Note: the PDK is modified. The flow below ran on ASAP7 with modified .lib files, in which the cells' delays, pin capacitances and power were randomly rescaled. The results are therefore not those of the original ASAP7. The other PDK files (.lef, .gds, wire RC) are unchanged.

===== src/rtl/load_store_unit_if.sv =====
// Bundles the MEM-stage request/response handshake and the data-RAM port of the load/store unit.
// The LSU connects through the slave modport; the pipeline/RAM side uses master.
interface load_store_unit_if #(
    parameter int ADDR_W = 32,
    parameter int DATA_W = 32
);
    logic              mem_req;
    logic              mem_we;
    logic [1:0]        mem_size;
    logic              mem_unsigned;
    logic [ADDR_W-1:0] mem_addr;
    logic [DATA_W-1:0] mem_wdata;
    logic [DATA_W-1:0] mem_rdata;
    logic              mem_done;
    logic              mem_stall;
    logic              mem_err;
    logic              lsu2ram_we;
    logic [ADDR_W-1:0] lsu2ram_addr;
    logic [DATA_W-1:0] lsu2ram_data;
    logic [DATA_W-1:0] ram2lsu_data;

    modport slave (
        input  mem_req, mem_we, mem_size, mem_unsigned, mem_addr, mem_wdata, ram2lsu_data,
        output mem_rdata, mem_done, mem_stall, mem_err, lsu2ram_we, lsu2ram_addr, lsu2ram_data
    );

    modport master (
        output mem_req, mem_we, mem_size, mem_unsigned, mem_addr, mem_wdata, ram2lsu_data,
        input  mem_rdata, mem_done, mem_stall, mem_err, lsu2ram_we, lsu2ram_addr, lsu2ram_data
    );
endinterface


===== src/rtl/load_store_unit.sv =====
// Load/store unit: converts byte-addressed LB/LH/LW/LBU/LHU/SB/SH/SW requests into
// word RAM cycles, with read-modify-write for sub-word stores and extended loads.
module load_store_unit #(
    parameter int ADDR_W = 32,
    parameter int DATA_W = 32
) (
    input logic clk,
    input logic rst,
    load_store_unit_if.slave bus
);
    typedef enum logic [1:0] {IDLE, READ, WRITE, DONE} state_t;

    state_t            state;
    state_t            next_state;
    logic              we_q;
    logic [1:0]        size_q;
    logic              uns_q;
    logic [1:0]        off_q;
    logic              err_q;
    logic [15:0]       wdata_q;
    logic [DATA_W-1:0] rd_buf;
    logic [DATA_W-1:0] merged;
    logic [DATA_W-1:0] load_data;
    logic [7:0]        lane_b;
    logic [15:0]       lane_h;
    logic              illegal;
    logic              ram_we;
    logic [ADDR_W-1:0] ram_addr;
    logic [DATA_W-1:0] ram_data;

    always_comb begin
        illegal = 1'b0;
        case (bus.mem_size)
            2'b01:   illegal = bus.mem_addr[0];
            2'b10:   illegal = (bus.mem_addr[1:0] != 2'b00);
            2'b11:   illegal = 1'b1;
            default: illegal = 1'b0;
        endcase
    end

    always_comb begin
        next_state = state;
        case (state)
            IDLE: begin
                if (bus.mem_req) begin
                    if (illegal)
                        next_state = DONE;
                    else if (bus.mem_we && bus.mem_size == 2'b10)
                        next_state = WRITE;
                    else
                        next_state = READ;
                end
            end
            READ:    next_state = we_q ? WRITE : DONE;
            WRITE:   next_state = DONE;
            DONE:    next_state = IDLE;
            default: next_state = IDLE;
        endcase
    end

    // Merge is taken from the live RAM read so the write data is ready in the WRITE cycle.
    always_comb begin
        merged = bus.ram2lsu_data;
        case (size_q)
            2'b00:   merged[{off_q, 3'b000} +: 8] = wdata_q[7:0];
            2'b01:   merged[{off_q[1], 4'b0000} +: 16] = wdata_q;
            default: merged = bus.ram2lsu_data;
        endcase
    end

    always_comb begin
        lane_b = rd_buf[{off_q, 3'b000} +: 8];
        lane_h = rd_buf[{off_q[1], 4'b0000} +: 16];
        case (size_q)
            2'b00:   load_data = uns_q ? {{(DATA_W-8){1'b0}}, lane_b}
                                       : {{(DATA_W-8){lane_b[7]}}, lane_b};
            2'b01:   load_data = uns_q ? {{(DATA_W-16){1'b0}}, lane_h}
                                       : {{(DATA_W-16){lane_h[15]}}, lane_h};
            default: load_data = rd_buf;
        endcase
    end

    always_ff @(posedge clk or posedge rst) begin
        if (rst) begin
            state    <= IDLE;
            we_q     <= 1'b0;
            size_q   <= '0;
            uns_q    <= 1'b0;
            off_q    <= '0;
            err_q    <= 1'b0;
            wdata_q  <= '0;
            rd_buf   <= '0;
            ram_we   <= 1'b0;
            ram_addr <= '0;
            ram_data <= '0;
        end else begin
            state  <= next_state;
            ram_we <= (next_state == WRITE);
            if (state == IDLE && bus.mem_req) begin
                we_q     <= bus.mem_we;
                size_q   <= bus.mem_size;
                uns_q    <= bus.mem_unsigned;
                off_q    <= bus.mem_addr[1:0];
                err_q    <= illegal;
                wdata_q  <= bus.mem_wdata[15:0];
                ram_addr <= {2'b00, bus.mem_addr[ADDR_W-1:2]};
                if (bus.mem_we && bus.mem_size == 2'b10)
                    ram_data <= bus.mem_wdata;
            end
            if (state == READ) begin
                rd_buf <= bus.ram2lsu_data;
                if (we_q)
                    ram_data <= merged;
            end
        end
    end

    assign bus.lsu2ram_we   = ram_we;
    assign bus.lsu2ram_addr = ram_addr;
    assign bus.lsu2ram_data = ram_data;
    assign bus.mem_done     = (state == DONE);
    assign bus.mem_err      = (state == DONE) && err_q;
    assign bus.mem_rdata    = (state == DONE && !we_q && !err_q) ? load_data : '0;
    assign bus.mem_stall    = bus.mem_req && !bus.mem_done;
endmodule


===== src/flat_wrapper.sv =====
// flat-port wrapper written by rule: the top's interface ports become plain ports
module load_store_unit_flat 
#(
    parameter int ADDR_W = 32,
    parameter int DATA_W = 32
)
  (clk, rst, bus_mem_req, bus_mem_we, bus_mem_size, bus_mem_unsigned, bus_mem_addr, bus_mem_wdata, bus_ram2lsu_data, bus_mem_rdata, bus_mem_done, bus_mem_stall, bus_mem_err, bus_lsu2ram_we, bus_lsu2ram_addr, bus_lsu2ram_data);
  load_store_unit_if #(.ADDR_W(ADDR_W), .DATA_W(DATA_W)) bus_i ();
  input logic clk;
  input logic rst;
  input wire logic [$bits(bus_i.mem_req)-1:0] bus_mem_req;
  input wire logic [$bits(bus_i.mem_we)-1:0] bus_mem_we;
  input wire logic [$bits(bus_i.mem_size)-1:0] bus_mem_size;
  input wire logic [$bits(bus_i.mem_unsigned)-1:0] bus_mem_unsigned;
  input wire logic [$bits(bus_i.mem_addr)-1:0] bus_mem_addr;
  input wire logic [$bits(bus_i.mem_wdata)-1:0] bus_mem_wdata;
  input wire logic [$bits(bus_i.ram2lsu_data)-1:0] bus_ram2lsu_data;
  output wire logic [$bits(bus_i.mem_rdata)-1:0] bus_mem_rdata;
  output wire logic [$bits(bus_i.mem_done)-1:0] bus_mem_done;
  output wire logic [$bits(bus_i.mem_stall)-1:0] bus_mem_stall;
  output wire logic [$bits(bus_i.mem_err)-1:0] bus_mem_err;
  output wire logic [$bits(bus_i.lsu2ram_we)-1:0] bus_lsu2ram_we;
  output wire logic [$bits(bus_i.lsu2ram_addr)-1:0] bus_lsu2ram_addr;
  output wire logic [$bits(bus_i.lsu2ram_data)-1:0] bus_lsu2ram_data;
  assign bus_i.mem_req = bus_mem_req;
  assign bus_i.mem_we = bus_mem_we;
  assign bus_i.mem_size = bus_mem_size;
  assign bus_i.mem_unsigned = bus_mem_unsigned;
  assign bus_i.mem_addr = bus_mem_addr;
  assign bus_i.mem_wdata = bus_mem_wdata;
  assign bus_i.ram2lsu_data = bus_ram2lsu_data;
  assign bus_mem_rdata = bus_i.mem_rdata;
  assign bus_mem_done = bus_i.mem_done;
  assign bus_mem_stall = bus_i.mem_stall;
  assign bus_mem_err = bus_i.mem_err;
  assign bus_lsu2ram_we = bus_i.lsu2ram_we;
  assign bus_lsu2ram_addr = bus_i.lsu2ram_addr;
  assign bus_lsu2ram_data = bus_i.lsu2ram_data;
  load_store_unit #(.ADDR_W(ADDR_W), .DATA_W(DATA_W)) u_core (.clk(clk), .rst(rst), .bus(bus_i));
endmodule

===== config.mk =====
export PLATFORM = asap7
export DESIGN_NAME = load_store_unit_flat
export DESIGN_NICKNAME = d
export VERILOG_FILES = /design/src/rtl/load_store_unit_if.sv /design/src/rtl/load_store_unit.sv /design/src/flat_wrapper.sv
export SDC_FILE = /design/constraint.sdc
export NUM_CORES = 1
export LEC_CHECK = 0
export BC_NLDM_LIB_FILES = /design/modified/asap7sc7p5t_AO_RVT_FF_nldm_211120.lib /design/modified/asap7sc7p5t_INVBUF_RVT_FF_nldm_220122.lib /design/modified/asap7sc7p5t_OA_RVT_FF_nldm_211120.lib /design/modified/asap7sc7p5t_SIMPLE_RVT_FF_nldm_211120.lib /design/modified/asap7sc7p5t_SEQ_RVT_FF_nldm_220123.lib
export BUFFER_PORTS_ARGS = -buffer_cell BUFx2_ASAP7_75t_R
export CAP_MARGIN = 25
export CORE_ASPECT_RATIO = 1.4
export CORE_MARGIN = 1
export CORE_UTILIZATION = 30
export CORNER = BC
export DETAILED_ROUTE_END_ITERATION = 16
export GPL_ROUTABILITY_DRIVEN = 0
export HOLD_SLACK_MARGIN = 8.0
export RECOVER_POWER = 25
export SLEW_MARGIN = 20
export SYNTH_ARGS = -nofsm -noshare
export SYNTH_HDL_FRONTEND = slang
export SYNTH_SLANG_ARGS = --single-unit

===== constraint.sdc =====
# times in ps, capacitances in fF
create_clock -name clk -period 655 [get_ports clk]
set_input_delay 196.5 -clock clk [delete_from_list [all_inputs] [get_ports clk]]
set_output_delay 196.5 -clock clk [all_outputs]
set_load 1 [all_outputs]

===== asap7_excerpts/config.mk =====
# Some lines of asap7/config.mk
# The design's config.mk overrides what is set with ?=.
export DONT_USE_CELLS          = *x1p*_ASAP7* *xp*_ASAP7*
export DONT_USE_CELLS          += SDF* ICG*
export IO_PLACER_H             ?= M4
export IO_PLACER_V             ?= M5
export MIN_ROUTING_LAYER       ?= M2
export MIN_CLK_ROUTING_LAYER   ?= M4
export MAX_ROUTING_LAYER       ?= M7

===== asap7_excerpts/tech.lef =====
# Some lines of asap7/lef/asap7_tech_1x_201209.lef
LAYER M1
  TYPE ROUTING ;
  DIRECTION VERTICAL ;
  PITCH 0.036 ;
  WIDTH 0.018 ;
END M1
LAYER M2
  TYPE ROUTING ;
  DIRECTION HORIZONTAL ;
  WIDTH 0.018 ;
  PITCH 0.045 0.036 ;
END M2
LAYER M3
  TYPE ROUTING ;
  DIRECTION VERTICAL ;
  PITCH 0.036 ;
  WIDTH 0.018 ;
END M3
LAYER M4
  TYPE ROUTING ;
  DIRECTION HORIZONTAL ;
  PITCH 0.048 ;
  WIDTH 0.024 ;
END M4
LAYER M5
  TYPE ROUTING ;
  DIRECTION VERTICAL ;
  PITCH 0.048 ;
  WIDTH 0.024 ;
END M5
LAYER M6
  TYPE ROUTING ;
  DIRECTION HORIZONTAL ;
  PITCH 0.064 ;
  WIDTH 0.032 ;
END M6
LAYER M7
  TYPE ROUTING ;
  DIRECTION VERTICAL ;
  PITCH 0.064 ;
  WIDTH 0.032 ;
  TYPE ROUTING ;
  DIRECTION VERTICAL ;
END M7
# Some lines of asap7/lef/asap7sc7p5t_28_R_1x_220121a.lef
SITE asap7sc7p5t
  CLASS CORE ;
  SIZE 0.054 BY 0.270 ;
END asap7sc7p5t

===== asap7_excerpts/setRC.tcl =====
# Some lines of asap7/setRC.tcl
# kohm/um and fF/um, for estimates until the routed wires are extracted.
set_layer_rc -layer M2 -resistance 4.62311E-02 -capacitance 1.84542E-01
set_layer_rc -layer M3 -resistance 3.63251E-02 -capacitance 1.53955E-01
set_layer_rc -layer M4 -resistance 2.03083E-02 -capacitance 1.89434E-01
set_layer_rc -layer M5 -resistance 1.93005E-02 -capacitance 1.71593E-01
set_layer_rc -layer M6 -resistance 1.18619E-02 -capacitance 1.76146E-01
set_layer_rc -layer M7 -resistance 1.25311E-02 -capacitance 1.47030E-01
set_wire_rc -signal -resistance 3.23151E-02 -capacitance 1.73323E-01
set_wire_rc -clock -resistance 5.13971E-02 -capacitance 1.44549E-01

===== asap7_excerpts/modified/cells.lib =====
/* Modified .lib (not the original ASAP7 values) */
/* An excerpt, not the whole library; the values are the modified ones that the flow read. Cells:
   for some kinds of gate, the type with the most instances after synthesis of the first run. It
   also covers part of the worst setup path after layout of the first run. Delay tables are given
   for some arcs of that path, cut to the rows and columns near its slews and loads. The other
   tables are samples, cut to their first index points. Units and nominal conditions, the same in
   each file, are given once. Everything else is left out. */
/* /design/modified/asap7sc7p5t_AO_RVT_FF_nldm_211120.lib (modified) */
library (asap7sc7p5t_AO_RVT_FF_nldm_211120) {
  delay_model : table_lookup;
  capacitive_load_unit (1,ff);
  leakage_power_unit : "1pW";
  time_unit : "1ps";
  voltage_unit : "1V";
  nom_voltage : 0.77;
  lu_table_template (delay_template_7x7_x1) {
    variable_1 : input_net_transition;
    variable_2 : total_output_net_capacitance;
  }
  cell (AO21x1_ASAP7_75t_R) {
    area : 0.08748;
    leakage_power () {
      value : 41.8277;
    }
    pin (Y) {
      direction : output;
      function : "(A1 * A2) + (B)";
      timing () {
        related_pin : "A1";
        timing_sense : positive_unate;
        timing_type : combinational;
        cell_rise (delay_template_7x7_x1) {
          index_1 ("5, 10");
          index_2 ("0.72, 1.44");
          values ( \
            "8.36774, 9.91141", \
            "8.96356, 10.5097" \
          );
        }
      }
    }
    pin (A1) {
      direction : input;
      capacitance : 0.706809;
      rise_capacitance : 0.706809;
      fall_capacitance : 0.697221;
    }
    pin (A2) {
      direction : input;
      capacitance : 0.722957;
      rise_capacitance : 0.722957;
      fall_capacitance : 0.722761;
    }
    pin (B) {
      direction : input;
      capacitance : 0.723288;
      rise_capacitance : 0.714573;
      fall_capacitance : 0.723288;
    }
  }
}
/* /design/modified/asap7sc7p5t_INVBUF_RVT_FF_nldm_220122.lib (modified) */
library (asap7sc7p5t_INVBUF_RVT_FF_nldm_211120) {
  lu_table_template (delay_template_7x7_x1) {
    variable_1 : input_net_transition;
    variable_2 : total_output_net_capacitance;
  }
  power_lut_template (power_template_7x7_x1) {
    variable_1 : input_transition_time;
    variable_2 : total_output_net_capacitance;
  }
  cell (BUFx2_ASAP7_75t_R) {
    area : 0.0729;
    leakage_power () {
      value : 62.6246;
    }
    pin (Y) {
      direction : output;
      function : "A";
      timing () {
        related_pin : "A";
        timing_sense : positive_unate;
        timing_type : combinational;
        cell_rise (delay_template_7x7_x1) {
          index_1 ("5, 10, 20, 40");
          index_2 ("1.44, 2.88, 5.76");
          values ( \
            "11.293, 13.3283, 16.9373", \
            "12.65, 14.6801, 18.2912", \
            "15.0548, 17.0722, 20.6742", \
            "18.3196, 20.4019, 24.0158" \
          );
        }
      }
    }
    pin (A) {
      direction : input;
      capacitance : 0.438552;
      rise_capacitance : 0.438552;
      fall_capacitance : 0.438297;
    }
  }
  cell (INVx1_ASAP7_75t_R) {
    area : 0.04374;
    leakage_power () {
      value : 20.8744;
    }
    pin (Y) {
      direction : output;
      function : "!A";
      internal_power () {
        related_pin : "A";
        rise_power (power_template_7x7_x1) {
          index_1 ("5, 10, 20");
          index_2 ("0.72, 1.44, 2.88");
          values ( \
            "0.112402, 0.115764, 0.118522", \
            "0.108224, 0.110247, 0.112295", \
            "0.109683, 0.110474, 0.111133" \
          );
        }
      }
    }
    pin (A) {
      direction : input;
      capacitance : 0.635856;
      rise_capacitance : 0.635821;
      fall_capacitance : 0.635856;
    }
  }
  cell (INVx2_ASAP7_75t_R) {
    area : 0.05832;
    pin (Y) {
      direction : output;
      function : "!A";
      timing () {
        related_pin : "A";
        timing_sense : negative_unate;
        timing_type : combinational;
        cell_fall (delay_template_7x7_x1) {
          index_1 ("80, 160, 320");
          index_2 ("5.76, 11.52, 23.04, 46.08");
          values ( \
            "23.8254, 35.7097, 53.3624, 81.0472", \
            "30.3079, 45.9797, 69.7314, 105.529", \
            "37.9409, 58.9985, 90.9877, 138.21" \
          );
        }
      }
    }
    pin (A) {
      direction : input;
      capacitance : 1.22802;
      rise_capacitance : 1.22713;
      fall_capacitance : 1.22802;
    }
  }
}
/* /design/modified/asap7sc7p5t_OA_RVT_FF_nldm_211120.lib (modified) */
library (asap7sc7p5t_OA_RVT_FF_nldm_211120) {
  lu_table_template (delay_template_7x7_x1) {
    variable_1 : input_net_transition;
    variable_2 : total_output_net_capacitance;
  }
  power_lut_template (power_template_7x7_x1) {
    variable_1 : input_transition_time;
    variable_2 : total_output_net_capacitance;
  }
  cell (OA21x2_ASAP7_75t_R) {
    area : 0.10206;
    leakage_power () {
      value : 100.634;
    }
    pin (Y) {
      direction : output;
      function : "(A1 * B) + (A2 * B)";
      internal_power () {
        related_pin : "B";
        when : "(!A1 * A2)";
        rise_power (power_template_7x7_x1) {
          index_1 ("5, 10");
          index_2 ("1.44, 2.88, 5.76");
          values ( \
            "0.227733, 0.238272, 0.250016", \
            "0.221545, 0.231384, 0.243753" \
          );
        }
      }
    }
    pin (A1) {
      direction : input;
      capacitance : 0.531787;
      rise_capacitance : 0.524703;
      fall_capacitance : 0.531787;
    }
    pin (A2) {
      direction : input;
      capacitance : 0.557701;
      rise_capacitance : 0.557701;
      fall_capacitance : 0.557642;
    }
    pin (B) {
      direction : input;
      capacitance : 0.547236;
      rise_capacitance : 0.547236;
      fall_capacitance : 0.541157;
    }
  }
  cell (OA31x2_ASAP7_75t_R) {
    area : 0.2187;
    pin (Y) {
      direction : output;
      function : "(A1 * B1) + (A2 * B1) + (A3 * B1)";
      timing () {
        related_pin : "A3";
        timing_sense : positive_unate;
        timing_type : combinational;
        cell_rise (delay_template_7x7_x1) {
          index_1 ("10, 20, 40");
          index_2 ("1.44, 2.88");
          values ( \
            "25.1384, 28.5992", \
            "28.7471, 32.1887", \
            "34.3393, 37.8417" \
          );
        }
      }
    }
    pin (A1) {
      direction : input;
      capacitance : 0.840099;
      rise_capacitance : 0.824509;
      fall_capacitance : 0.840099;
    }
    pin (A2) {
      direction : input;
      capacitance : 0.843803;
      rise_capacitance : 0.830118;
      fall_capacitance : 0.843803;
    }
    pin (A3) {
      direction : input;
      capacitance : 0.996473;
      rise_capacitance : 0.996473;
      fall_capacitance : 0.995106;
    }
    pin (B1) {
      direction : input;
      capacitance : 0.478301;
      rise_capacitance : 0.478301;
      fall_capacitance : 0.47183;
    }
  }
}
/* /design/modified/asap7sc7p5t_SIMPLE_RVT_FF_nldm_211120.lib (modified) */
library (asap7sc7p5t_SIMPLE_RVT_FF_nldm_250407) {
  lu_table_template (delay_template_7x7) {
    variable_1 : input_net_transition;
    variable_2 : total_output_net_capacitance;
  }
  cell (AND2x2_ASAP7_75t_R) {
    area : 0.08748;
    cell_leakage_power : 84.0783;
    leakage_power () {
      value : 84.0783;
    }
    pin (Y) {
      direction : output;
      function : "(A * B)";
      timing () {
        related_pin : "A";
        timing_sense : positive_unate;
        timing_type : combinational;
        cell_rise (delay_template_7x7) {
          index_1 ("5, 10");
          index_2 ("1.44, 2.88, 5.76");
          values ( \
            "10.4085, 12.1907, 15.2651", \
            "11.1032, 12.8837, 15.9541" \
          );
        }
      }
    }
    pin (A) {
      direction : input;
      capacitance : 0.446766;
      rise_capacitance : 0.446766;
      fall_capacitance : 0.437846;
    }
    pin (B) {
      direction : input;
      capacitance : 0.455839;
      rise_capacitance : 0.45515;
      fall_capacitance : 0.455839;
    }
  }
  cell (NAND2x1_ASAP7_75t_R) {
    area : 0.08748;
    cell_leakage_power : 66.4507;
    leakage_power () {
      value : 66.4507;
    }
    pin (Y) {
      direction : output;
      function : "(!A) + (!B)";
      timing () {
        related_pin : "A";
        timing_sense : negative_unate;
        timing_type : combinational;
        cell_rise (delay_template_7x7) {
          index_1 ("5, 10");
          index_2 ("0.72, 1.44, 2.88");
          values ( \
            "7.21209, 9.0742, 12.6938", \
            "8.7364, 10.6096, 14.2539" \
          );
        }
      }
    }
    pin (A) {
      direction : input;
      capacitance : 1.06819;
      rise_capacitance : 1.06819;
      fall_capacitance : 1.03486;
    }
    pin (B) {
      direction : input;
      capacitance : 1.06974;
      rise_capacitance : 1.06815;
      fall_capacitance : 1.06974;
    }
  }
  cell (NOR2x1_ASAP7_75t_R) {
    area : 0.08748;
    cell_leakage_power : 34.8634;
    leakage_power () {
      value : 34.8634;
    }
    pin (Y) {
      direction : output;
      function : "(!A * !B)";
      timing () {
        related_pin : "B";
        timing_sense : negative_unate;
        timing_type : combinational;
        cell_rise (delay_template_7x7) {
          index_1 ("40, 80, 160");
          index_2 ("0.72, 1.44");
          values ( \
            "13.7849, 18.127", \
            "17.5103, 23.1952", \
            "22.5386, 29.9203" \
          );
        }
      }
    }
    pin (A) {
      direction : input;
      capacitance : 0.849763;
      rise_capacitance : 0.821145;
      fall_capacitance : 0.849763;
    }
    pin (B) {
      direction : input;
      capacitance : 0.861268;
      rise_capacitance : 0.861268;
      fall_capacitance : 0.859739;
    }
  }
  cell (OR2x2_ASAP7_75t_R) {
    area : 0.08748;
    cell_leakage_power : 97.1871;
    leakage_power () {
      value : 97.1871;
    }
    pin (Y) {
      direction : output;
      function : "(A) + (B)";
    }
    pin (A) {
      direction : input;
      capacitance : 0.643013;
      rise_capacitance : 0.628892;
      fall_capacitance : 0.643013;
    }
    pin (B) {
      direction : input;
      capacitance : 0.640687;
      rise_capacitance : 0.640687;
      fall_capacitance : 0.640048;
    }
  }
  cell (OR3x1_ASAP7_75t_R) {
    area : 0.08748;
    pin (Y) {
      direction : output;
      function : "(A) + (B) + (C)";
      timing () {
        related_pin : "B";
        timing_sense : positive_unate;
        timing_type : combinational;
        cell_fall (delay_template_7x7) {
          index_1 ("40, 80, 160, 320");
          index_2 ("5.76, 11.52");
          values ( \
            "45.0209, 60.2949", \
            "51.4367, 66.9009", \
            "61.9518, 77.458", \
            "79.2887, 95.1229" \
          );
        }
      }
    }
    pin (A) {
      direction : input;
      capacitance : 0.732138;
      rise_capacitance : 0.732138;
      fall_capacitance : 0.730763;
    }
    pin (B) {
      direction : input;
      capacitance : 0.686769;
      rise_capacitance : 0.673635;
      fall_capacitance : 0.686769;
    }
    pin (C) {
      direction : input;
      capacitance : 0.72382;
      rise_capacitance : 0.709143;
      fall_capacitance : 0.72382;
    }
  }
  cell (TIEHIx1_ASAP7_75t_R) {
    area : 0.04374;
    cell_leakage_power : 0.864846;
    leakage_power () {
      value : 0.864846;
    }
    pin (H) {
      direction : output;
      function : "1";
    }
  }
}
/* /design/modified/asap7sc7p5t_SEQ_RVT_FF_nldm_220123.lib (modified) */
library (asap7sc7p5t_SEQ_RVT_FF_nldm_220123) {
  lu_table_template (delay_template_7x7) {
    variable_1 : input_net_transition;
    variable_2 : total_output_net_capacitance;
  }
  power_lut_template (passive_power_template_7x1) {
    variable_1 : input_transition_time;
  }
  cell (DFFASRHQNx1_ASAP7_75t_R) {
    area : 0.37908;
    leakage_power () {
      value : 131.563;
    }
    pin (QN) {
      direction : output;
      function : "IQN";
      timing () {
        related_pin : "CLK";
        timing_sense : non_unate;
        timing_type : rising_edge;
        cell_rise (delay_template_7x7) {
          index_1 ("5, 10, 20");
          index_2 ("11.52, 23.04");
          values ( \
            "55.7837, 79.4871", \
            "56.9872, 80.6398", \
            "59.0697, 82.7226" \
          );
        }
      }
    }
    pin (CLK) {
      direction : input;
      capacitance : 0.49812;
      rise_capacitance : 0.49812;
      fall_capacitance : 0.497928;
      internal_power () {
        when : "(!D * !RESETN * !SETN * !QN)";
        rise_power (passive_power_template_7x1) {
          index_1 ("5, 10");
          values ( \
            "0.34119, 0.336253" \
          );
        }
      }
    }
    pin (D) {
      direction : input;
      capacitance : 0.617195;
      rise_capacitance : 0.617195;
      fall_capacitance : 0.614306;
    }
    pin (RESETN) {
      direction : input;
      capacitance : 0.79488;
      rise_capacitance : 0.79488;
      fall_capacitance : 0.7923;
    }
    pin (SETN) {
      direction : input;
      capacitance : 1.15282;
      rise_capacitance : 1.15049;
      fall_capacitance : 1.15282;
    }
    ff (IQN,IQNN) {
      clear : "!SETN";
      clocked_on : "CLK";
      next_state : "!D";
      preset : "!RESETN";
    }
  }
}

The following results are with the modified .lib, not the original.
Yosys cells after proc, flatten, opt, wreduce, memory -nomap -nowiden

Cells that the tools add are included.

Bits in registers: 120
Bits of input ports: 103
Output and inout bits: 100
Word-level logic and storage cells: 56

$add $sub $neg: 2
Equal/unequal tests: 8
Shift-type cells: 6
Multiplexer cells: 17
Reduce and logical (&&, ||, !) cells: 12

Operators by type and width:

| cell                                                                     | number |
|---|---|
| 32-bit 2-to-1 mux                                                        | 7 |
| 32-bit one-hot mux with 2 select lines                                   | 2 |
| 32-bit bitwise mux                                                       | 2 |
| 16-bit by 7-bit variable shift with 32-bit output (first input constant) | 1 |
| 8-bit by 7-bit variable shift with 32-bit output (first input constant)  | 1 |
| 16-bit by 7-bit indexed part select with 32-bit output                   | 1 |
| 32-bit by 6-bit indexed part select with 16-bit output                   | 1 |
| 32-bit by 6-bit indexed part select with 8-bit output                    | 1 |
| 8-bit by 7-bit indexed part select with 32-bit output                    | 1 |
| 5-bit negator with 7-bit output                                          | 2 |
| 2-bit == test (second input constant)                                    | 5 |
| 2-bit one-hot mux with 4 select lines                                    | 1 |
| 2-bit by 1-bit == test with 1-bit output (second input constant)         | 3 |
| 1-bit logical AND                                                        | 6 |
| 2-bit 2-to-1 mux                                                         | 3 |
| 2-bit zero test                                                          | 2 |
| 1-bit zero test                                                          | 3 |
| 1-bit one-hot mux with 3 select lines                                    | 1 |
| 2-bit nonzero test                                                       | 1 |
| 1-bit 2-to-1 mux                                                         | 1 |

Depth between registers and ports, before layout

Gate-level depths: netlist of the first run.

Depth after elaboration: 7
Gate-level depth with buffers: 7
Mapped depth without buffers: 4

Least setup slack after synthesis of the first run

No wires, ideal clock.

Path type: input to output
From: in bus_mem_req
To: out bus_mem_stall
Arrival time: 215.1 ps
Data required time: 458.5 ps
Setup slack: 243.4 ps
Cell stages on the path: 1
Path buffers: 0
Cell sequence: OA21x2

Longest elaborated chain between the ends: 1

RTL lines:

| what               | line                   | text |
|---|---|---|
| start: declaration | flat_wrapper.sv:11     | `input wire logic [$bits(bus_i.mem_req)-1:0] bus_mem_req;` |
| 1-bit logical AND  | load_store_unit.sv:124 | `assign bus.mem_stall = bus.mem_req && !bus.mem_done;` |
| end: declaration   | flat_wrapper.sv:20     | `output wire logic [$bits(bus_i.mem_stall)-1:0] bus_mem_stall;` |

Every way passes these cells.

Worst setup path after layout of the first run

From: reg u_core.size_q[1]
To: out bus_mem_rdata[15]

Longest elaborated chain between the ends: 3

RTL lines:

| what                                                                               | line                   | text |
|---|---|---|
| start: declaration                                                                 | load_store_unit.sv:16  | `logic [1:0] size_q;` |
| start signal: assignment                                                           | load_store_unit.sv:101 | `size_q <= bus.mem_size;` |
| 2-bit by 1-bit == test with 1-bit output / 2-bit zero test (equally long branches) | load_store_unit.sv:74  | `case (size_q)` |
| 32-bit one-hot mux with 2 select lines *                                           | load_store_unit.sv:74  |  |
| 32-bit 2-to-1 mux *                                                                | load_store_unit.sv:123 | `assign bus.mem_rdata = (state == DONE && !we_q && !err_q) ? load_data : '0;` |
| end: declaration                                                                   | flat_wrapper.sv:18     | `output wire logic [$bits(bus_i.mem_rdata)-1:0] bus_mem_rdata;` |

Mark *: on every way between the ends. The rest lies on a longest branch, timed or not.

Use of the excerpt's cells after synthesis of the first run

Instances and area:

| library cell     | number | area (um^2) |
|---|---|---|
| DFFASRHQNx1      | 120    | 45.490 |
| OA21x2           | 112    | 11.431 |
| INVx1            | 100    | 4.374 |
| BUFx2            | 53     | 3.864 |
| OR2x2            | 42     | 3.674 |
| NAND2x1          | 34     | 2.974 |
| AO21x1           | 33     | 2.887 |
| NOR2x1           | 26     | 2.274 |
| OR3x1            | 22     | 1.925 |
| OA31x2           | 16     | 3.499 |
| AND2x2           | 15     | 1.312 |
| INVx2            | 2      | 0.117 |
| TIEHIx1          | 1      | 0.044 |
| other types (20) | 156    | 18.823 |
| total            | 732    | 102.687 |

Worst setup path after layout of the first run, arc by arc

Extracted parasitics: loads include the wires, and delays are computed at the effective capacitance, not at the whole load.

Path type: register to output
Clock arrival at the launching flip-flop: 47.3 ps

Arc by arc:

| library cell | arc       | edge in and out | input wire delay (ps) | slew at the input (ps) | load capacitance (fF) | arc delay (ps) | arrival at the output (ps) |
|---|---|---|---|---|---|---|---|
| DFFASRHQNx1  | CLK -> QN | rise -> rise    | 0.0                   | 8.3                    | 21.59                 | 71.7           | 119.0 |
| INVx2        | A -> Y    | rise -> fall    | 10.4                  | 116.8                  | 19.26                 | 50.4           | 179.7 |
| OR3x1        | B -> Y    | fall -> fall    | 0.9                   | 82.8                   | 8.54                  | 58.3           | 238.9 |
| NOR2x1       | B -> Y    | fall -> rise    | 1.9                   | 56.2                   | 1.32                  | 19.3           | 260.1 |
| OA31x2       | A3 -> Y   | rise -> rise    | 0.1                   | 25.1                   | 0.49                  | 27.9           | 288.1 |
| BUFx2        | A -> Y    | rise -> rise    | 0.0                   | 10.8                   | 1.16                  | 12.4           | 300.6 |

Arrival time: 300.7 ps
Data required time: 458.5 ps
Setup slack: 157.8 ps

The following results are with the modified .lib, not the original.
==> results of run 1 <==
==> registers in the layout (all words and copies together), names as in the netlist <==
name,count
u_core.err_q,1
u_core.wdata_q,16
u_core.we_q,1
u_core.uns_q,1
u_core.off_q,2
u_core.state,2
u_core.bus.lsu2ram_we,1
u_core.size_q,2
u_core.rd_buf,32
u_core.bus.lsu2ram_data,32
u_core.bus.lsu2ram_addr,30
==> final cells by class <==
type	count	area (um2)	area share, %
Clock buffer	24	7.44	5.67
Clock inverter	8	0.627	0.478
Inverter	103	4.59	3.50
Multi-Input combinational cell	444	47.4	36.2
Sequential cell	120	45.5	34.7
Tap cell	160	4.67	3.56
Tie cell	122	5.34	4.07
Timing Repair Buffer	206	15.5	11.9
==> worst max path at each step <==
stage                                             end  cells after the start
2_1_floorplan  u_core.bus.lsu2ram_addr[0]$_DFFE_PP0P_                      1
3_3_place_gp                            bus_mem_stall                      3
3_5_place_dp                            bus_mem_stall                      3
4_1_cts                             bus_mem_rdata[15]                      5
5_1_grt                             bus_mem_rdata[15]                      5
6_report                            bus_mem_rdata[15]                      5
==> worst reg2reg max path: cells and delay by family (launching register included) <==
family          cells  stage delay, ps
compound gates      3             134
simple gates        1             107
flops               1              80
==> cell usage after synthesis <==
library cell	count	area, um2
AND2x2	15	1.31
AND3x1	13	1.14
AND4x1	9	0.919
AO211x2	1	0.233
AO21x1	33	2.89
AO221x1	17	2.48
AO22x1	5	0.656
AO32x1	29	3.38
AOI21x1	19	2.22
AOI22x1	3	0.437
BUFx12f	1	0.262
BUFx2	53	3.86
BUFx3	5	0.437
BUFx4f	1	0.117
BUFx6f	3	0.437
DFFASRHQNx1	120	45.5
INVx1	100	4.37
INVx2	2	0.117
INVx5	1	0.102
NAND2x1	34	2.97
NAND3x2	1	0.292
NOR2x1	26	2.27
OA211x2	22	2.57
OA21x2	112	11.4
OA222x2	7	1.22
OA31x2	16	3.50
OA33x2	1	0.146
OR2x2	42	3.67
OR3x1	22	1.92
OR3x2	1	0.102
OR4x1	16	1.63
TIEHIx1	1	0.0437
TIELOx1	1	0.0437
==> metal layers <==
metal | vias up | share of wire (%) | track usage, %
M7 | - | 0 | 0
M4 | 160 | 9.9 | 3.32
M2 | 4641 | 34 | 18.1
M1 | 2995 | - | -
M5 | 0 | 8.1 | 4.68
M6 | 0 | 0 | 0
M3 | 583 | 48 | 17.7
==> metrics by stage <==
stage	total power [W]	instances	worst slack, ps
after CTS	0.00197	1187	166
after detailed placement	0.00151	1155	212
after global placement	0.00150	1151	212
final	0.00196	1187	158
after floorplan	0.00133	852	229
after global routing	0.00203	1187	148
==> power breakdown <==
| part | internal (W) | total, W | switching [W] | leakage (nW) |
|---|---|---|---|---|
| clock network | 0.000325 | 0.000458 | 0.000133 | 5.70 |
| registers | 0.000506 | 0.000633 | 0.000127 | 10.0 |
| logic | 0.000443 | 0.000873 | 0.000430 | 34.7 |
| total | 0.00127 | 0.00196 | 0.000690 | 50.4 |
==> logic make-up (layout without fill, tap and decap cells) <==
group	after synthesis	count (layout)
buffers and inverters	166	341
other	2	122
AOI/OAI and AO/OA	265	265
and+or+nand+nor	179	179
DFF	120	120
==> results.py, run 1 <==
metrics = {
    "layout": {
        "layout.nets": 1117,
        "final_common_cell": "BUFx2",
        "drive_gt1_share_pct": 44.7,
        "antenna_cells": 0,
        "fill_cells": 1740,
        "fin_util_pct": 38.9,
        "mostFrequentLayoutCells": "BUFx2, DFFASRHQNx1, TIEHIx1, OA21x2, INVx1",
        "final_area_um2": 131,
        "syn_to_final_growth_pct": 27.7,
    },
    "pwr": {
        "ir_worst_vdd_mv": 3.83,
        "p_per_area_mw_per_mm2": 15000,
        "leakagePower_nw": 50.4,
    },
    "sta": {
        "worst_pin_slew_ps": 229,
        "hold_viol": 0,
        "rsz0062_at_grt": "false",
        "finalMaxSlewViolations": 0,
        "finalSetupTns_ps": 0,
        "fin_crit_sh_pct": 75.9,
        "relSlewSlack_pct": 28.3,
        "post-route-min-period_ps": 497,
        "hold_slack_ps": 38.4,
        "setup_viol": 0,
        "clock.fmax_ghz": 2.01,
        "finClkSkew_ps": 4.65,
    },
    "worst_setup_path": {
        "path_cells": "INVx2 > OR3x1 > NOR2x1 > OA31x2 > BUFx2",
        "crit_family": "simple AND/OR/NAND/NOR gates",
        "regToRegSetupSlack_ps": 322,
        "crit_path_end_kind": "output pin",
        "r2r_cells": 4,
        "critPathMaxFanout": 27,
        "slowest_delay_ps": 72,
        "worstSetupPathType": "reg -> out",
        "cp_slowest_cell": "DFFASRHQNx1",
        "arrival_ps": 301,
        "crit_buf_inv": 2,
        "crit_start": "u_core.size_q[1]$_DFFE_PP0P_",
        "r2r_end": "u_core.bus.lsu2ram_data[24]$_DFF_PP0_",
        "rr_startpoint": "u_core.state[0]$_DFF_PP0_",
        "worst-endpoint-required_ps": 459,
        "cp-start-kind": "register",
    },
    "detailed_routing": {
        "via_per_inst": 7.06,
        "m4_length_um": 304,
        "drtPass1Iterations": 4,
        "wl_per_cell_um": 2.59,
        "postRouteWirelength_um": 3070,
        "drtAntennaViolNets": 0,
        "first_iter_violations": 233,
        "via_count": 8379,
        "drc": 0,
        "m2Wirelength_um": 1030,
        "m3_length_um": 1490,
    },
    "floorplanning": {
        "die_h_um": 23.9,
        "initial_core_util_pct": 30.5,
        "coreArea_um2": 337,
        "die_area_um2": 421,
        "die_x_um": 17.6,
        "num_io_pins": 203,
        "rows": 80,
    },
    "global_routing": {
        "grt_usage_pct": 8.89,
        "grt_overflow_total": 0,
        "grt_max_degree": 73,
        "grt_pass1_vias": 7733,
        "grt_pass1_wl_um": 4490,
    },
    "clock_tree": {
        "cts_buffer_depth": 2,
        "postCtsHoldBufs": 0,
        "cts-root-buf": "BUFx8",
        "clk_latency_ps": 47,
        "cts_tree": "done",
        "clk_pin_slew_worst_paths_ps": 8,
        "cts-resized-gates": 0,
        "clkSinkCount": 120,
        "cts_max_level": 4,
        "cts_setup_buffers": 0,
        "cts-buffers-inserted": 17,
    },
    "logic_synthesis": {
        "ys_seq_area_share_pct": 44.3,
        "syn_avg_cell_area_um2": 0.140,
        "yosys_warnings": 1,
        "ys_ff_latch": 120,
        "synth-simple-area-share_pct": 15.8,
        "synth-adder-area-share_pct": 0,
        "synth_cells": 732,
        "synth_area_um2": 103,
        "synth-xor-area-share_pct": 0,
        "synth_comb_area_leader": "compound AO/OA/AOI/OAI gates",
        "synth_compound_area_share_pct": 30.3,
        "synth_cell_types": 33,
    },
    "min_path": {
        "hold_start": "u_core.bus.lsu2ram_data[0]$_DFF_PP0_",
        "hold_depth": 2,
        "worstHoldPathType": "reg -> reg",
        "whs_endpoint": "u_core.bus.lsu2ram_data[0]$_DFF_PP0_",
    },
    "job": {
        "maxCapViolCount": 0,
    },
    "place": {
        "numPortBuffers": 200,
        "hpwlAfterDp_um": 2360,
        "dpl_cell_area_um2": 124,
    },
    "status": {
        "status": "finished, final reports clean",
    },
}
No activity file was read; power rests on OpenSTA's default activity.
==> inputs of run 2 (changes only) <==
==> constraint.sdc (replaced) <==
# times in ps, capacitances in fF
create_clock -name clk -period 400 [get_ports clk]
set_input_delay 120 -clock clk [delete_from_list [all_inputs] [get_ports clk]]
set_output_delay 120 -clock clk [all_outputs]
set_load 1 [all_outputs]
The following results are with the modified .lib, not the original.
==> run 2 against run 1 <==
Against the previous run:
- the run now ends with max-capacitance violations, max-slew violations unresolved
- register-to-register slack got worse by 160 ps
- via count fell by 0.81%
- combinational power rose by 68%
- highest routed layer unchanged
- clock power rose by 61%
- hold slack barely moved
- first-iteration DRC count fell by 18%
- critical path depth rose by 1
- cell area fell by 0.13%
- count of clock-buffer cells in the layout rose by 4
==> results.py, run 2 (same netlist as run 1, synthesis figures left out) <==
metrics = {
    "place": {
        "place_ws_ps": 73.2,
        "hpwlAfterDp_um": 2380,
        "numPortBuffers": 200,
        "dpl_cell_area_um2": 123,
    },
    "sta": {
        "finClkSkew_ps": 4.94,
        "rsz0062_at_grt": "false",
        "post-route-min-period_ps": 377,
        "fin_crit_sh_pct": 94.2,
        "hold_viol": 0,
        "setup_viol": 0,
        "clock.fmax_ghz": 2.65,
        "finalSetupTns_ps": 0,
        "finalMaxSlewViolations": 56,
        "worst_pin_slew_ps": 347,
        "finalWorstSetupSlack_ps": 23.2,
        "relSlewSlack_pct": -8.39,
    },
    "worst_setup_path": {
        "worstSetupPathType": "reg -> out",
        "r2r_end": "u_core.bus.lsu2ram_data[30]$_DFF_PP0_",
        "crit_path_end_kind": "output pin",
        "slowest_delay_ps": 50,
        "r2r_cells": 4,
        "crit_buf_inv": 3,
        "critPathMaxFanout": 24,
        "arrival_ps": 257,
        "regToRegSetupSlack_ps": 166,
        "worst-endpoint-required_ps": 280,
        "cp-start-kind": "register",
        "path_cells": "BUFx3 > INVx2 > OA211x2 > OA21x2 > OA21x2 > BUFx2",
        "crit_family": "compound AO/OA/AOI/OAI gates",
        "rr_startpoint": "u_core.state[1]$_DFF_PP0_",
        "critPathMostFrequentCell": "OA21x2",
        "cp_slowest_cell": "OA21x2",
    },
    "clock_tree": {
        "postCtsHoldBufs": 0,
        "cts_setup_buffers": 0,
        "cts-buffers-inserted": 17,
        "cts_tree": "done",
        "clk_latency_ps": 48,
        "cts-root-buf": "BUFx8",
        "cts_buffer_depth": 2,
        "cts-resized-gates": 0,
        "cts_max_level": 4,
        "clk_pin_slew_worst_paths_ps": 8,
        "clkSinkCount": 120,
    },
    "pwr": {
        "p_int_w": 0.00208,
        "leakagePower_nw": 50.1,
        "seqPwrFrac_pct": 31.1,
        "switchingPower_w": 0.00112,
        "p_comb_share_pct": 45.8,
        "swShare_pct": 35.0,
        "p_per_area_mw_per_mm2": 24500,
        "ir_worst_vdd_mv": 6.03,
        "clkPwrFrac_pct": 23.0,
    },
    "layout": {
        "final_area_um2": 131,
        "syn_to_final_growth_pct": 27.5,
        "antenna_cells": 0,
        "layout.nets": 1122,
        "mostFrequentLayoutCells": "BUFx2, DFFASRHQNx1, TIEHIx1, OA21x2, INVx1",
        "final_common_cell": "BUFx2",
        "drive_gt1_share_pct": 45.0,
        "fill_cells": 1791,
    },
    "detailed_routing": {
        "via_per_inst": 6.97,
        "drc": 0,
        "first_iter_violations": 190,
        "wl_per_cell_um": 2.60,
        "drtPass1Iterations": 6,
        "postRouteWirelength_um": 3100,
        "drtAntennaViolNets": 0,
        "via_count": 8311,
    },
    "global_routing": {
        "grt_overflow_total": 0,
        "grt_pass1_wl_um": 4470,
        "grt_max_degree": 57,
        "grt_usage_pct": 8.90,
        "grt_pass1_vias": 7614,
    },
    "floorplanning": {
        "num_io_pins": 203,
        "initial_core_util_pct": 30.5,
        "coreArea_um2": 337,
        "die_x_um": 17.6,
        "die_area_um2": 421,
        "rows": 80,
        "die_h_um": 23.9,
    },
    "min_path": {
        "hold_start": "u_core.bus.lsu2ram_data[0]$_DFF_PP0_",
        "hold_depth": 2,
        "whs_endpoint": "u_core.bus.lsu2ram_data[0]$_DFF_PP0_",
        "worstHoldPathType": "reg -> reg",
    },
    "job": {
        "maxCapViolCount": 1,
    },
    "status": {
        "status": "complete, but fails checks",
        "violations": "max-capacitance violations, max-slew violations",
    },
}
## run 2: routing by layer
| metal | vias up | track usage (%) | wire, um |
|---|---|---|---|
| M1 | 3005 | - | - |
| M2 | 4628 | 17.9 | 1020 |
| M3 | 530 | 17.7 | 1530 |
| M4 | 148 | 3.46 | 301 |
| M5 | 0 | 4.71 | 246 |
| M6 | 0 | 0 | 0 |
| M7 | - | 0 | 0 |
## run 2: tightest hold or removal path, delay by kind of cell (launching register included)
family                 cells  cell delay [ps]
AO/OA/AOI/OAI              1               12
buffers and inverters      1                7
flip-flops                 1               28
## run 2: layout make-up
type                            count  area, um2  share of cell area, %
Clock buffer                       28       7.61                   5.81
Clock inverter                      4      0.277                  0.212
Inverter                          103       4.59                   3.51
Multi-Input combinational cell    444       47.4                   36.2
Sequential cell                   120       45.5                   34.7
Tap cell                          160       4.67                   3.56
Tie cell                          122       5.34                   4.08
Timing Repair Buffer              211       15.5                   11.9
## run 2: power groups by stage
stage | Sequential, W | Combinational (W) | Clock (W)
2_1_floorplan | 0.000948 | 0.00123 | 0
3_3_place_gp | 0.00100 | 0.00146 | 0
3_5_place_dp | 0.00100 | 0.00146 | 0
4_1_cts | 0.000995 | 0.00147 | 0.000744
5_1_grt | 0.00101 | 0.00154 | 0.000762
6_report | 0.000997 | 0.00147 | 0.000736
## run 2: worst max path at each step
stage / start / to / cells past startpoint
finish: u_core.off_q[0]$_DFFE_PP0P_ / bus_mem_rdata[18] / 6
global route: u_core.off_q[0]$_DFFE_PP0P_ / bus_mem_rdata[18] / 6
CTS: u_core.off_q[0]$_DFFE_PP0P_ / bus_mem_rdata[9] / 6
detailed placement: u_core.off_q[0]$_DFFE_PP0P_ / bus_mem_rdata[9] / 6
global placement: u_core.off_q[0]$_DFFE_PP0P_ / bus_mem_rdata[15] / 6
floorplan: rst / u_core.bus.lsu2ram_addr[0]$_DFFE_PP0P_ / 1
## run 2: stage by stage
step                hold WS, ps  instances  total power (W)  utilization, %
CTS                        38.1       1192          0.00321            38.9
global route               39.4       1192          0.00331            38.8
detailed placement         37.6       1160          0.00247            36.5
floorplan                  38.3        852          0.00218               -
finish                     38.4       1192          0.00320            38.8
global placement           37.5       1160          0.00246            36.5
==> inputs of run 3 (changes only) <==
--- a/config.mk
+++ b/config.mk
@@ -5,6 +5,7 @@
 export SDC_FILE = /design/constraint.sdc
 export NUM_CORES = 1
 export LEC_CHECK = 0
+export ABC_AREA = 1
 export BC_NLDM_LIB_FILES = /design/modified/asap7sc7p5t_AO_RVT_FF_nldm_211120.lib /design/modified/asap7sc7p5t_INVBUF_RVT_FF_nldm_220122.lib /design/modified/asap7sc7p5t_OA_RVT_FF_nldm_211120.lib /design/modified/asap7sc7p5t_SIMPLE_RVT_FF_nldm_211120.lib /design/modified/asap7sc7p5t_SEQ_RVT_FF_nldm_220123.lib
 export BUFFER_PORTS_ARGS = -buffer_cell BUFx2_ASAP7_75t_R
 export CAP_MARGIN = 25
The following results are with the modified .lib, not the original.
==> run 3 against run 2 <==
Against the previous run:
- the run ends with max-capacitance violations unresolved
- synthesized area up 7.6%
- non-clock buffer count is 5 higher
- sequential share of layout area shrank 1.7 points
- combinational power rose by 5%
- cell area rose by 5.1%
- critical path depth is 1 higher
- largest power group unchanged
==> results.py, run 3 <==
metrics = {
    "sta": {
        "rsz0062_at_grt": "false",
        "worst_pin_slew_ps": 312,
        "hold_slack_ps": 32.6,
        "finalSetupTns_ps": 0,
        "hold_viol": 0,
        "post-route-min-period_ps": 352,
        "fin_crit_sh_pct": 88.0,
        "relSlewSlack_pct": 2.54,
        "finalMaxSlewViolations": 0,
        "clock.fmax_ghz": 2.84,
        "setup_viol": 0,
        "finClkSkew_ps": 4.23,
    },
    "worst_setup_path": {
        "crit_buf_inv": 3,
        "arrival_ps": 232,
        "critPathMostFrequentCell": "AOI21x1",
        "slowest_delay_ps": 46,
        "path_cells": "AND2x2 > INVx1 > AOI21x1 > AOI21x1 > BUFx12 > AOI21x1 > BUFx2",
        "crit_path_end_kind": "output pin",
        "crit_family": "buffers and inverters",
        "worstSetupPathType": "reg -> out",
        "cp_slowest_cell": "DFFASRHQNx1",
        "worst-endpoint-required_ps": 280,
        "cp-start-kind": "register",
        "critPathMaxFanout": 20,
    },
    "global_routing": {
        "grt_pass1_wl_um": 4500,
        "grt_max_degree": 53,
        "grt_usage_pct": 8.30,
        "grt_pass1_vias": 7841,
        "grt_overflow_total": 0,
    },
    "clock_tree": {
        "cts_buffer_depth": 2,
        "cts_max_level": 4,
        "clkSinkCount": 120,
        "cts-resized-gates": 0,
        "postCtsHoldBufs": 0,
        "cts_tree": "done",
        "clk_pin_slew_worst_paths_ps": 8,
        "clk_latency_ps": 47,
        "cts-root-buf": "BUFx8",
        "cts-buffers-inserted": 17,
        "cts_setup_buffers": 0,
    },
    "logic_synthesis": {
        "ys_ff_latch": 120,
        "synth_commonest_cells": "AND3x1, INVx1, AO21x1",
        "synth-async-reset-ratio_pct": 100,
        "yosys_warnings": 1,
        "synth_area_leader_cell": "DFFASRHQNx1",
        "synth_cell_types": 31,
        "synth_area_um2": 111,
        "syn_avg_cell_area_um2": 0.131,
        "ys_seq_area_share_pct": 41.2,
        "synthTopCellsByArea": "DFFASRHQNx1, AND3x1, AO21x1, AOI21x1, NAND2x1",
        "synth_cells": 841,
        "synth.most_common_cell": "AND3x1",
        "synth_top_area_share_pct": 41.2,
        "synth_ff_type": "DFFASRHQNx1",
    },
    "detailed_routing": {
        "first_iter_violations": 234,
        "via_per_inst": 6.59,
        "drtAntennaViolNets": 0,
        "wl_per_cell_um": 2.36,
        "m2Wirelength_um": 986,
        "drc": 0,
        "m4_length_um": 331,
        "via_count": 8588,
        "postRouteWirelength_um": 3080,
        "drtPass1Iterations": 4,
        "m3_length_um": 1490,
    },
    "layout": {
        "mostFrequentLayoutCells": "BUFx2, AND3x1, INVx1, AO21x1",
        "syn_to_final_growth_pct": 24.6,
        "final_common_cell": "BUFx2",
        "antenna_cells": 0,
        "drive_gt1_share_pct": 25.4,
        "layout.nets": 1230,
    },
    "pwr": {
        "leakagePower_nw": 49.8,
        "p_per_area_mw_per_mm2": 22600,
        "ir_worst_vdd_mv": 7.04,
    },
    "place": {
        "numPortBuffers": 200,
        "hpwlAfterDp_um": 2410,
    },
    "status": {
        "violations": "max-capacitance violations",
        "status": "complete, but fails checks",
    },
    "floorplanning": {
        "num_io_pins": 203,
        "initial_core_util_pct": 30.5,
        "rows": 83,
        "die_x_um": 18.2,
        "die_area_um2": 450,
        "coreArea_um2": 362,
        "die_h_um": 24.7,
    },
    "min_path": {
        "worstHoldPathType": "reg -> reg",
    },
    "job": {
        "maxCapViolCount": 1,
    },
}
==> run 3: cell types whose count changed in the layout (fill, tap and decap cells not counted), moves of 27 or more <==
cell	delta
INVx1	+28
AO32x1	-29
AO21x1	+92
OR2x2	-42
AOI22x1	+27
AND3x1	+118
OA21x2	-111
AOI21x1	+69
NAND2x1	+44
==> run 3: cell families after synthesis <==
kind of cell	synth area share [%]
AOI/OAI and AO/OA	25.2
other	0.0792
buffers and inverters	11.5
and+or+nand+nor	22.0
DFF	41.2
==> run 3: layout make-up <==
class                   instances  area [um2]
clock buffers                  23        7.00
tie cells                     122        5.34
clock inverters                 7       0.437
flip-flops and latches        120        45.5
multi-input cells             515        52.2
repair buffers                216        16.2
inverters                     135        6.15
well taps                     166        4.84
fillers                      1865         224
==> run 3: per-stage QoR <==
step	util [%]	total power, W	setup WS, ps	area, um2	cells
after detailed placement	36.0	0.00242	85.6	130	1274
after global placement	36.0	0.00240	87.0	130	1273
final	38.0	0.00311	48.1	138	1304
after CTS	38.1	0.00313	48.5	138	1304
after global routing	38.0	0.00322	40.3	138	1304
after floorplan	-	0.00217	50.3	116	961
==> run 3: worst paths after layout <==
| path | start | endpoint | slack, ps | depth (start not counted) |
|---|---|---|---|---|
| min in group asynchronous | rst | u_core.bus.lsu2ram_data[14]$_DFF_PP0_ | 159 | 2 |
| hold reg to reg | u_core.err_q$_DFFE_PP0P_ | u_core.err_q$_DFFE_PP0P_ | 33 | 1 |
| hold / removal | u_core.err_q$_DFFE_PP0P_ | u_core.err_q$_DFFE_PP0P_ | 33 | 1 |
| setup reg to reg | u_core.state[1]$_DFF_PP0_ | u_core.bus.lsu2ram_data[31]$_DFF_PP0_ | 170 | 6 |
| max in group asynchronous | rst | u_core.bus.lsu2ram_data[16]$_DFF_PP0_ | 101 | 3 |
| setup / recovery | u_core.size_q[0]$_DFFE_PP0P_ | bus_mem_rdata[18] | 48 | 7 |
==> run 3: routing by layer <==
metal	part of all wire [%]	up-vias	global-route usage (%)
M6	0	0	0
M5	8.6	0	5.23
M7	0	-	0
M2	32	4686	16.5
M1	-	3212	-
M3	48	561	16.0
M4	11	129	3.39
==> run 3: report_power, final <==
| group | leakage (nW) | total, W | switching, W | internal, W |
|---|---|---|---|---|
| Clock | 5.26 | 0.000698 | 0.000202 | 0.000496 |
| Combinational | 35.1 | 0.00154 | 0.000984 | 0.000556 |
| Sequential | 9.48 | 0.000874 | 0.0000937 | 0.000780 |
